==> src/rtl/mem_arbiter_pkg.sv <==
// Shared types and constants for the two-requester main-memory arbiter.
// Owner encoding: 0 = instruction cache, 1 = data cache.
package mem_arbiter_pkg;

  localparam int unsigned MemAddressLen   = 32;
  localparam int unsigned IcacheLineWidth = 128;

  typedef enum logic [1:0] {
    ArbIdle    = 2'd0,
    ArbIssue   = 2'd1,
    ArbWait    = 2'd2,
    ArbDeliver = 2'd3
  } arb_state_e;

  typedef logic owner_t;

  localparam owner_t OwnI = 1'b0;
  localparam owner_t OwnD = 1'b1;

endpackage

==> src/rtl/mem_arbiter_if.sv <==
// Cache-side and memory-side signals of the arbiter.
// The slave modport is the arbiter; master is the caches plus the memory model.
interface mem_arbiter_if import mem_arbiter_pkg::*; #(
  parameter int unsigned ADDR_W = MemAddressLen,
  parameter int unsigned LINE_W = IcacheLineWidth
) ();

  logic              i_req;
  logic [ADDR_W-1:0] i_addr;
  logic              i_ack;
  logic              i_rdy;
  logic [LINE_W-1:0] i_line;

  logic              d_req;
  logic              d_we;
  logic [ADDR_W-1:0] d_addr;
  logic [LINE_W-1:0] d_wdata;
  logic              d_ack;
  logic              d_rdy;
  logic [LINE_W-1:0] d_line;

  logic              mem_req;
  logic              mem_we;
  logic [ADDR_W-1:0] mem_addr;
  logic [LINE_W-1:0] mem_wdata;
  logic [LINE_W-1:0] mem_rdata;
  logic              mem_rdy;

  logic              busy;
  logic              grant_d;

  modport slave (
    input  i_req, i_addr, i_ack, d_req, d_we, d_addr, d_wdata, d_ack, mem_rdata, mem_rdy,
    output i_rdy, i_line, d_rdy, d_line, mem_req, mem_we, mem_addr, mem_wdata, busy, grant_d
  );

  modport master (
    output i_req, i_addr, i_ack, d_req, d_we, d_addr, d_wdata, d_ack, mem_rdata, mem_rdy,
    input  i_rdy, i_line, d_rdy, d_line, mem_req, mem_we, mem_addr, mem_wdata, busy, grant_d
  );

endinterface

==> src/rtl/rr_arbiter2.sv <==
// Combinational two-way round-robin pick between the I and D requesters.
// On a tie the requester that did not own the port last wins.
module rr_arbiter2 import mem_arbiter_pkg::*; (
  input  logic   i_req,
  input  logic   d_req,
  input  owner_t last_owner,
  output logic   gnt_valid,
  output logic   gnt_d
);

  always_comb begin
    gnt_valid = i_req | d_req;
    gnt_d     = d_req & (~i_req | (last_owner == OwnI));
  end

endmodule

==> src/rtl/mem_arbiter.sv <==
// Shares the single main-memory port between the iCache and dCache.
// One transaction at a time: grant, one-cycle command, wait for memory, hand back.
module mem_arbiter import mem_arbiter_pkg::*; #(
  parameter int unsigned ADDR_W = MemAddressLen,
  parameter int unsigned LINE_W = IcacheLineWidth
) (
  input logic          clk,
  input logic          reset,
  mem_arbiter_if.slave bus
);

  arb_state_e        state_q, state_d;
  owner_t            owner_q, owner_d;
  owner_t            last_q, last_d;
  logic              we_q, we_d;
  logic [ADDR_W-1:0] addr_q, addr_d;
  logic [LINE_W-1:0] wdata_q, wdata_d;
  logic [LINE_W-1:0] i_line_q, i_line_d;
  logic [LINE_W-1:0] d_line_q, d_line_d;
  logic              gnt_valid;
  logic              gnt_d;
  logic              owner_ack;

  rr_arbiter2 u_rr (
    .i_req      (bus.i_req),
    .d_req      (bus.d_req),
    .last_owner (last_q),
    .gnt_valid  (gnt_valid),
    .gnt_d      (gnt_d)
  );

  // Only the current owner's ack counts; the other side's ack is ignored.
  assign owner_ack = (owner_q == OwnD) ? bus.d_ack : bus.i_ack;

  always_comb begin
    state_d  = state_q;
    owner_d  = owner_q;
    last_d   = last_q;
    we_d     = we_q;
    addr_d   = addr_q;
    wdata_d  = wdata_q;
    i_line_d = i_line_q;
    d_line_d = d_line_q;
    unique case (state_q)
      ArbIdle: begin
        if (gnt_valid) begin
          state_d = ArbIssue;
          owner_d = gnt_d;
          if (gnt_d == OwnD) begin
            we_d    = bus.d_we;
            addr_d  = bus.d_addr;
            wdata_d = bus.d_wdata;
          end else begin
            we_d    = 1'b0;
            addr_d  = bus.i_addr;
            wdata_d = '0;
          end
        end
      end
      ArbIssue: state_d = ArbWait;
      ArbWait: begin
        if (bus.mem_rdy) begin
          state_d = ArbDeliver;
          // Write-backs leave both line registers untouched.
          if (!we_q) begin
            if (owner_q == OwnD) d_line_d = bus.mem_rdata;
            else                 i_line_d = bus.mem_rdata;
          end
        end
      end
      ArbDeliver: begin
        if (owner_ack) begin
          state_d = ArbIdle;
          last_d  = owner_q;
        end
      end
      default: state_d = ArbIdle;
    endcase
  end

  always_ff @(posedge clk or negedge reset) begin
    if (!reset) begin
      state_q  <= ArbIdle;
      owner_q  <= OwnI;
      last_q   <= OwnD;
      we_q     <= 1'b0;
      addr_q   <= '0;
      wdata_q  <= '0;
      i_line_q <= '0;
      d_line_q <= '0;
    end else begin
      state_q  <= state_d;
      owner_q  <= owner_d;
      last_q   <= last_d;
      we_q     <= we_d;
      addr_q   <= addr_d;
      wdata_q  <= wdata_d;
      i_line_q <= i_line_d;
      d_line_q <= d_line_d;
    end
  end

  // Every output is decoded from flops only.
  assign bus.busy      = (state_q != ArbIdle);
  assign bus.mem_req   = (state_q == ArbIssue);
  assign bus.i_rdy     = (state_q == ArbDeliver) && (owner_q == OwnI);
  assign bus.d_rdy     = (state_q == ArbDeliver) && (owner_q == OwnD);
  assign bus.grant_d   = owner_q;
  assign bus.mem_we    = we_q;
  assign bus.mem_addr  = addr_q;
  assign bus.mem_wdata = wdata_q;
  assign bus.i_line    = i_line_q;
  assign bus.d_line    = d_line_q;

endmodule

==> src/flat_wrapper.sv <==
// flat-port wrapper written by rule: the top's interface ports become plain ports
module mem_arbiter_flat import mem_arbiter_pkg::*;
#(
  parameter int unsigned ADDR_W = MemAddressLen,
  parameter int unsigned LINE_W = IcacheLineWidth
)
  (clk, reset, bus_i_req, bus_i_addr, bus_i_ack, bus_d_req, bus_d_we, bus_d_addr, bus_d_wdata, bus_d_ack, bus_mem_rdata, bus_mem_rdy, bus_i_rdy, bus_i_line, bus_d_rdy, bus_d_line, bus_mem_req, bus_mem_we, bus_mem_addr, bus_mem_wdata, bus_busy, bus_grant_d);
  mem_arbiter_if #(.ADDR_W(ADDR_W), .LINE_W(LINE_W)) bus_i ();
  input logic clk;
  input logic reset;
  input wire logic [$bits(bus_i.i_req)-1:0] bus_i_req;
  input wire logic [$bits(bus_i.i_addr)-1:0] bus_i_addr;
  input wire logic [$bits(bus_i.i_ack)-1:0] bus_i_ack;
  input wire logic [$bits(bus_i.d_req)-1:0] bus_d_req;
  input wire logic [$bits(bus_i.d_we)-1:0] bus_d_we;
  input wire logic [$bits(bus_i.d_addr)-1:0] bus_d_addr;
  input wire logic [$bits(bus_i.d_wdata)-1:0] bus_d_wdata;
  input wire logic [$bits(bus_i.d_ack)-1:0] bus_d_ack;
  input wire logic [$bits(bus_i.mem_rdata)-1:0] bus_mem_rdata;
  input wire logic [$bits(bus_i.mem_rdy)-1:0] bus_mem_rdy;
  output wire logic [$bits(bus_i.i_rdy)-1:0] bus_i_rdy;
  output wire logic [$bits(bus_i.i_line)-1:0] bus_i_line;
  output wire logic [$bits(bus_i.d_rdy)-1:0] bus_d_rdy;
  output wire logic [$bits(bus_i.d_line)-1:0] bus_d_line;
  output wire logic [$bits(bus_i.mem_req)-1:0] bus_mem_req;
  output wire logic [$bits(bus_i.mem_we)-1:0] bus_mem_we;
  output wire logic [$bits(bus_i.mem_addr)-1:0] bus_mem_addr;
  output wire logic [$bits(bus_i.mem_wdata)-1:0] bus_mem_wdata;
  output wire logic [$bits(bus_i.busy)-1:0] bus_busy;
  output wire logic [$bits(bus_i.grant_d)-1:0] bus_grant_d;
  assign bus_i.i_req = bus_i_req;
  assign bus_i.i_addr = bus_i_addr;
  assign bus_i.i_ack = bus_i_ack;
  assign bus_i.d_req = bus_d_req;
  assign bus_i.d_we = bus_d_we;
  assign bus_i.d_addr = bus_d_addr;
  assign bus_i.d_wdata = bus_d_wdata;
  assign bus_i.d_ack = bus_d_ack;
  assign bus_i.mem_rdata = bus_mem_rdata;
  assign bus_i.mem_rdy = bus_mem_rdy;
  assign bus_i_rdy = bus_i.i_rdy;
  assign bus_i_line = bus_i.i_line;
  assign bus_d_rdy = bus_i.d_rdy;
  assign bus_d_line = bus_i.d_line;
  assign bus_mem_req = bus_i.mem_req;
  assign bus_mem_we = bus_i.mem_we;
  assign bus_mem_addr = bus_i.mem_addr;
  assign bus_mem_wdata = bus_i.mem_wdata;
  assign bus_busy = bus_i.busy;
  assign bus_grant_d = bus_i.grant_d;
  mem_arbiter #(.ADDR_W(ADDR_W), .LINE_W(LINE_W)) u_core (.clk(clk), .reset(reset), .bus(bus_i));
endmodule
==> config.mk <==
export PLATFORM = asap7
export DESIGN_NAME = mem_arbiter_flat
export DESIGN_NICKNAME = d
export VERILOG_FILES = /design/src/rtl/mem_arbiter_pkg.sv /design/src/rtl/mem_arbiter_if.sv /design/src/rtl/rr_arbiter2.sv /design/src/rtl/mem_arbiter.sv /design/src/flat_wrapper.sv
export SDC_FILE = /design/constraint.sdc
export NUM_CORES = 1
export LEC_CHECK = 0
export BUFFER_PORTS_ARGS = -buffer_cell BUFx2_ASAP7_75t_R
export CAP_MARGIN = 20
export CORE_AREA = 1 1 24.4 24.6
export CORNER = TC
export DETAILED_ROUTE_END_ITERATION = 16
export DIE_AREA = 0 0 25.4 25.6
export PLACE_DENSITY = 0.78
export RECOVER_POWER = 25
export SLEW_MARGIN = 10
export SYNTH_ARGS = -nofsm -noshare
export SYNTH_HDL_FRONTEND = slang
export SYNTH_SLANG_ARGS = --single-unit
export TNS_END_PERCENT = 20
==> constraint.sdc <==
# times in ps, capacitances in fF
create_clock -name clk -period 600 [get_ports clk]
set_clock_uncertainty 5 [all_clocks]
set_input_delay 30 -clock clk [delete_from_list [all_inputs] [get_ports clk]]
set_output_delay 30 -clock clk [all_outputs]
set_load 2 [all_outputs]
==> reports/qor.csv, run 1 <==
metric,value,unit
synth-simple-area-share,10.1,%
whs,1.89,ps
clockBufferDepth,3,
crit_slowest_cell,DFFASRHQNx1,
hold_path.class,in -> reg,
critPathArrivalTime,526,ps
cts_hold_buf,605,
p_clk_share,13.8,%
syn_area,264,um^2
drv_cap,0,
stdcell_count,4155,
setup_violations,0,
grt_start_max_net_pins,145,
synth-compound-area-share,17.8,%
rrSetupSlack,157,ps
wl_m3,5350,um
drt_iter0_drc,964,
hold_viol,0,
cts.clk_slew.worst_paths,18,ps
ys_seq_area_share,60.5,%
synth-xor-area-share,0,%
finalInstanceArea,426,um^2
die_x,25.4,um
status,finished with violations,
io_buffer_count,749,
ys_ff_latch,421,
synthCells,1719,
placementRows,87,
cts_buffers,24,
drive_gt1_share,52.7,%
yosysTopAreaCell,DFFASRHQNx1,
yosys.area_share.adder,0,%
grt_overflow,0,
finalCriticalPeriod,443,ps
fmax,2260,MHz
p_switching,1.80,mW
switching_share,38.5,%
gp_congestion,0.626,
finalCritPeriodShare,73.8,%
crit_buf_inv,2,
crit_path_end_kind,flop,
reg2reg_from,u_core.state_q[0],
place_inst,2968,
synth_comb_area_leader,compound AO/OA/AOI/OAI gates,
yosys_warnings,1,
htree_levels,1,
area_delta_synth_final,61.6,%
critPathTopFamily,compound AO/OA/AOI/OAI gates,
failed_checks,max-slew violations,
ioPinCount,750,
cts_setup_buffers,0,
power.internal,2.87,mW
critPathMaxStageDelay,93,ps
dpl_cell_area,333,um^2
ys_top_cells_by_area,"DFFASRHQNx1 61%, AO21x1 8.5%, INVx1 7.0%",
cts_resized,0,
p_seq_share,34.5,%
combPwrFrac,51.7,%
clkSinkCount,421,
firstDrtPassIters,5,
wl_m4,2560,um
start_kind,flop,
drcViolationCount,0,
fin_setup_tns,0,ps
clock_latency,96,ps
r2r_end,u_core.bus.mem_wdata[72],
hold_path_depth,5,
yosysUniqueCellTypes,23,
grt_util_m4,9.16,%
ctsRootBufferMaster,BUFx8,
initial_core_util,48.1,%
cts_tree,done,
slew_headroom,-8.35,%
gr-usage-m2,33.9,%
m3_usage,31.9,%
holdPathEnd,u_core.bus.d_line[74],
crit_fanout,133,
drtAntennaViolNets,0,
vdd_ir_drop_max,0.00406,V
critPathRequiredTime,683,ps
top_usage_layer,M2,
grt_pass1_vias,22583,
drt_wl_total,11300,um
core_region_area,548,um^2
power.density,11000,nW/um^2
viasPerCell,7.07,
tightest_slew,347,ps
nets,4292,
drt-m2-wl,2500,um
post-dp-hpwl,5650,um
via_count,29374,
final_max_slew_viol_count,136,
grt_setup_unrepaired,false,
routedWlPerCell,2.71,um
grt.total_usage,16.3,%
die-area,650,um^2
leakagePower,303,nW
crit_type,reg -> reg,
diodes,0,
reg2regPathDepth,5,
synth_top_area_share,60.5,%
synth_area_per_cell,0.153,um^2
fin_util,77.7,%
die_h,25.6,um
crit_chain,AND2x4 -> OAI21x1 -> BUFx6f -> AO32x1 -> BUFx2,
grt_pass1_wl,13300,um
holdCritStartpoint,bus_mem_rdata[74],
fill_cells,1693,
## sequential cells by signal, indices dropped and copies added, names as in the netlist
signal / flops
u_core.bus.i_line: 128
u_core.state_q: 2
u_core.bus.d_line: 128
u_core.last_q: 1
u_core.bus.grant_d: 1
u_core.bus.mem_wdata: 128
u_core.bus.mem_we: 1
u_core.bus.mem_addr: 32
## routing by layer
| metal | share of wire [%] | vias up |
|---|---|---|
| M6 | 0.089 | 2 |
| M7 | 0 | - |
| M2 | 22 | 14434 |
| M1 | - | 9463 |
| M3 | 48 | 4637 |
| M4 | 23 | 814 |
| M5 | 7.4 | 24 |
## tightest hold or removal path: cells and delay by family
family | cells | cell delay (ps)
and+or+nand+nor | 1 | 19
buffers and inverters | 3 | 52
AOI/OAI and AO/OA | 1 | 17
## synthesized netlist by cell type
master / instances
OA21x2: 5
AO32x1: 130
INVx3: 2
BUFx3: 37
AOI22x1: 32
AO21x1: 257
OR3x1: 1
OR4x1: 1
INVx1: 421
AOI21x1: 33
BUFx2: 60
AND2x2: 128
TIEHIx1: 1
BUFx4f: 1
NAND2x1: 34
AND2x4: 1
BUFx12f: 13
BUFx6f: 4
OR2x2: 2
AND5x2: 2
DFFASRHQNx1: 421
NOR2x1: 130
OAI21x1: 3
## power by group through the flow
stage | Clock, mW | Combinational [mW] | Sequential (mW)
after floorplan | 0 | 1.22 | 1.55
after global placement | 0 | 1.78 | 1.58
after detailed placement | 0 | 1.80 | 1.59
after CTS | 0.628 | 2.09 | 1.57
after global routing | 0.657 | 2.46 | 1.62
final | 0.641 | 2.41 | 1.61
## layout make-up
| class | instances | area (um^2) | share of cell area [%] |
|---|---|---|---|
| sequential | 421 | 160 | 37.5 |
| tap | 174 | 5.07 | 1.19 |
| tie | 421 | 18.4 | 4.32 |
| clock buffer | 38 | 9.62 | 2.26 |
| multi-input combinational | 759 | 73.7 | 17.3 |
| clock inverter | 5 | 0.437 | 0.103 |
| inverter | 423 | 18.6 | 4.36 |
| timing repair buffer | 1914 | 140 | 33.0 |
## metrics by stage
step | setup slack, ps | power [mW]
after floorplan | 351 | 2.78
after global placement | 217 | 3.36
after detailed placement | 213 | 3.39
after CTS | 209 | 4.28
after global routing | 184 | 4.74
final | 157 | 4.66
## layout by cell type, fill, tap and decap left out, types with 2 or more instances in the layout
cell type    count
AND2x2         128
AND5x2           2
AO21x1         257
AO32x1         130
AOI21x1         33
AOI22x1         32
BUFx10           8
BUFx16f         22
BUFx2         1903
BUFx3            5
BUFx6f           8
BUFx8            6
DFFASRHQNx1    421
INVx1          421
INVx3            4
INVx5            2
NAND2x1         34
NOR2x1         130
OA21x2           5
OAI21x1          3
OR2x2            2
TIEHIx1        421
## kinds of logic (layout without fill, tap and decap cells)
family / count (synthesis) / in the layout
AND/OR/NAND/NOR: 299 / 299
other: 1 / 421
flip-flops: 421 / 421
AO/OA/AOI/OAI: 460 / 460
buffers and inverters: 538 / 2380
## worst max path at each step
stage	cells after the start	to	start
6_report	5	u_core.bus.mem_wdata[72]	u_core.state_q[0]
5_1_grt	5	u_core.bus.mem_wdata[16]	u_core.state_q[0]
4_1_cts	5	u_core.bus.d_line[62]	u_core.state_q[1]
3_5_place_dp	5	u_core.bus.d_line[51]	u_core.state_q[1]
3_3_place_gp	5	u_core.bus.d_line[55]	u_core.state_q[1]
2_1_floorplan	6	u_core.bus.mem_addr[11]	u_core.last_q
Power figures use the tool's default switching activity.
==> inputs of run 2 (changes only) <==
--- a/config.mk
+++ b/config.mk
@@ -7,10 +7,9 @@
 export LEC_CHECK = 0
 export BUFFER_PORTS_ARGS = -buffer_cell BUFx2_ASAP7_75t_R
 export CAP_MARGIN = 20
-export CORE_AREA = 1 1 24.4 24.6
+export CORE_UTILIZATION = 46
 export CORNER = TC
 export DETAILED_ROUTE_END_ITERATION = 16
-export DIE_AREA = 0 0 25.4 25.6
 export PLACE_DENSITY = 0.78
 export RECOVER_POWER = 25
 export SLEW_MARGIN = 10
==> constraint.sdc (replaced) <==
# times in ps, capacitances in fF
create_clock -name clk -period 390 [get_ports clk]
set_clock_uncertainty 5 [all_clocks]
set_input_delay 19.5 -clock clk [delete_from_list [all_inputs] [get_ports clk]]
set_output_delay 19.5 -clock clk [all_outputs]
set_load 2 [all_outputs]
==> run 2 against run 1 <==
The run now ends clean. Cell count grew 3.1%. Critical path depth unchanged. Utilization decreased by 0.91 points. Via count is 3.3% higher. Final area up 2.3%. Combinational power grew 56%. Fmax grew 14%. Wire length up 3.3%. Global-route usage down 0.49 points. First-iteration DRC count grew 15%. Largest cell class unchanged.
==> reports/qor.csv, run 2 (same netlist as run 1, synthesis figures left out) <==
metric,value,unit,change
fill_cells,1630,,-3.7%
ioPinCount,750,,unchanged
clock_latency,97,ps,about the same
status,finished clean,,
hold_path.class,in -> reg,,
diodes,0,,unchanged
top_layer,M6,,
die-area,673,um^2,+3.5%
cts_buffers,23,,-4.2%
crit_path_end_kind,flop,,
grt_start_max_net_pins,148,,+2.1%
slew_headroom,1.70,%,+10 points
drtAntennaViolNets,0,,unchanged
fin_util,76.8,%,-0.91 points
switching_share,39.0,%,+0.49 points
setup_ws,2.89,ps,-154 ps
cts.clk_slew.worst_paths,19,ps,about the same
clockBufferDepth,3,,unchanged
final_common_cell,BUFx2,,
p_switching,2.81,mW,+56%
grt_pass1_vias,23076,,+2.2%
clkSinkCount,421,,unchanged
drt_wl_total,11600,um,+3.3%
hold_viol,0,,unchanged
drt-m2-wl,2580,um,+3.2%
drv_cap,0,,unchanged
grt.total_usage,15.8,%,-0.49 points
io_buffer_count,749,,unchanged
combPwrFrac,52.4,%,+0.7 points
critPathArrivalTime,465,ps,-61 ps
initial_core_util,46.5,%,-1.6 points
final_cell_mix,"2023 x BUFx2, 421 x INVx1, 421 x DFFASRHQNx1, 421 x TIEHIx1, 257 x AO21x1",,
finalInstanceArea,436,um^2,+2.3%
routedWlPerCell,2.71,um,+0.16%
drive_gt1_share,54.1,%,+1.5 points
finalCriticalPeriod,387,ps,-56.0 ps
dpl_cell_area,333,um^2,+0.26%
p_seq_share,34.6,%,about the same
critPathRequiredTime,467,ps,-215 ps
wl_m3,5430,um,+1.6%
vdd_ir_drop_max,0.00663,V,+64%
power.internal,4.39,mW,+53%
placementRows,88,,+1.1%
drt_iter0_drc,1110,,+15%
viasPerCell,7.08,,+0.18%
drcViolationCount,0,,unchanged
start_kind,flop,,
p_clk_share,13.0,%,-0.8 points
htree_levels,1,,unchanged
cts_tree,done,,
leakagePower,313,nW,+3.5%
crit_fanout,101,,-24%
crit_type,reg -> reg,,
finalCritPeriodShare,99.3,%,+25 points
die_h,25.9,um,+1.3%
ctsRootBufferMaster,BUFx8,,
nets,4420,,+3.0%
core_region_area,567,um^2,+3.5%
dp_slack,85.3,ps,-128 ps
firstDrtPassIters,5,,unchanged
tightest_slew,315,ps,-32.2 ps
whs,7.15,ps,+5.26 ps
final_max_slew_viol_count,0,,-100%
die_x,25.9,um,+2.1%
grt_pass1_wl,13400,um,+1.1%
post-dp-hpwl,5650,um,about the same
setup_violations,0,,unchanged
via_count,30341,,+3.3%
grt_overflow,0,,unchanged
area_delta_synth_final,65.2,%,
power.density,16500,nW/um^2,+51%
wl_m4,2660,um,+3.7%
gp_congestion,0.626,,about the same
fmax,2580,MHz,+14%
## run 2: changes by cell type in the layout (fill, tap and decap cells not counted), sizes merged
cell     previous run  this run
INV               428       432
CKINVDC             0         2
BUF              1952      2073
## run 2: cell type report
class                           count  area, um^2  area share (%)
Multi-Input combinational cell    759        73.7            16.9
Clock inverter                     11        1.43           0.328
Tie cell                          421        18.4            4.23
Tap cell                          176        5.13            1.18
Inverter                          423        18.6            4.26
Timing Repair Buffer             2043         150            34.5
Clock buffer                       30        8.28            1.90
Sequential cell                   421         160            36.6
## run 2: timing repair
action                                 4_1_cts  5_1_grt
setup buffers                                0        0
hold buffers                               604      662
endpoints found under the hold margin      490      420
## run 2: worst paths after layout
kind / slack, ps / from / endpoint / cells after the start
worst max-delay path: 3 / u_core.state_q[0] / u_core.bus.d_line[16] / 5
max in group asynchronous: 191 / reset / u_core.last_q / 5
worst min-delay path: 7 / bus_mem_rdata[45] / u_core.bus.d_line[45] / 6
worst max register to register: 3 / u_core.state_q[0] / u_core.bus.d_line[16] / 5
worst min register to register: 65 / u_core.bus.d_line[25] / u_core.bus.d_line[25] / 2
min in group asynchronous: 41 / reset / u_core.bus.d_line[113] / 5
## run 2: critical path, stage by stage, from the launching register on
cell and delay, ps:
DFFASRHQNx1 93, NAND2x1 22, OR4x1 52, BUFx24 36
BUFx24 35, AO21x1 53
## run 2: power groups by stage
stage | clock network [mW] | registers (mW) | logic, mW
detailed placement | 0 | 2.44 | 2.77
floorplan | 0 | 2.39 | 1.88
finish | 0.938 | 2.49 | 3.77
global route | 0.959 | 2.50 | 3.85
CTS | 0.920 | 2.42 | 3.21
global placement | 0 | 2.44 | 2.74
## run 2: metrics by stage
stage / setup TNS (ps) / total power, mW / instances
finish: 0 / 7.19 / 4284
global route: -0.0525 / 7.31 / 4284
CTS: 0 / 6.54 / 3621
detailed placement: 0 / 5.21 / 2976
global placement: 0 / 5.17 / 2976
floorplan: 0 / 4.27 / 2139
## run 2: per-layer routing
layer | GRT usage [%] | up-vias
M3 | 30.8 | 4912
M4 | 8.52 | 852
M6 | 0.372 | 0
M5 | 5.87 | 46
M1 | - | 9718
M2 | 33.1 | 14813
M7 | 0 | -
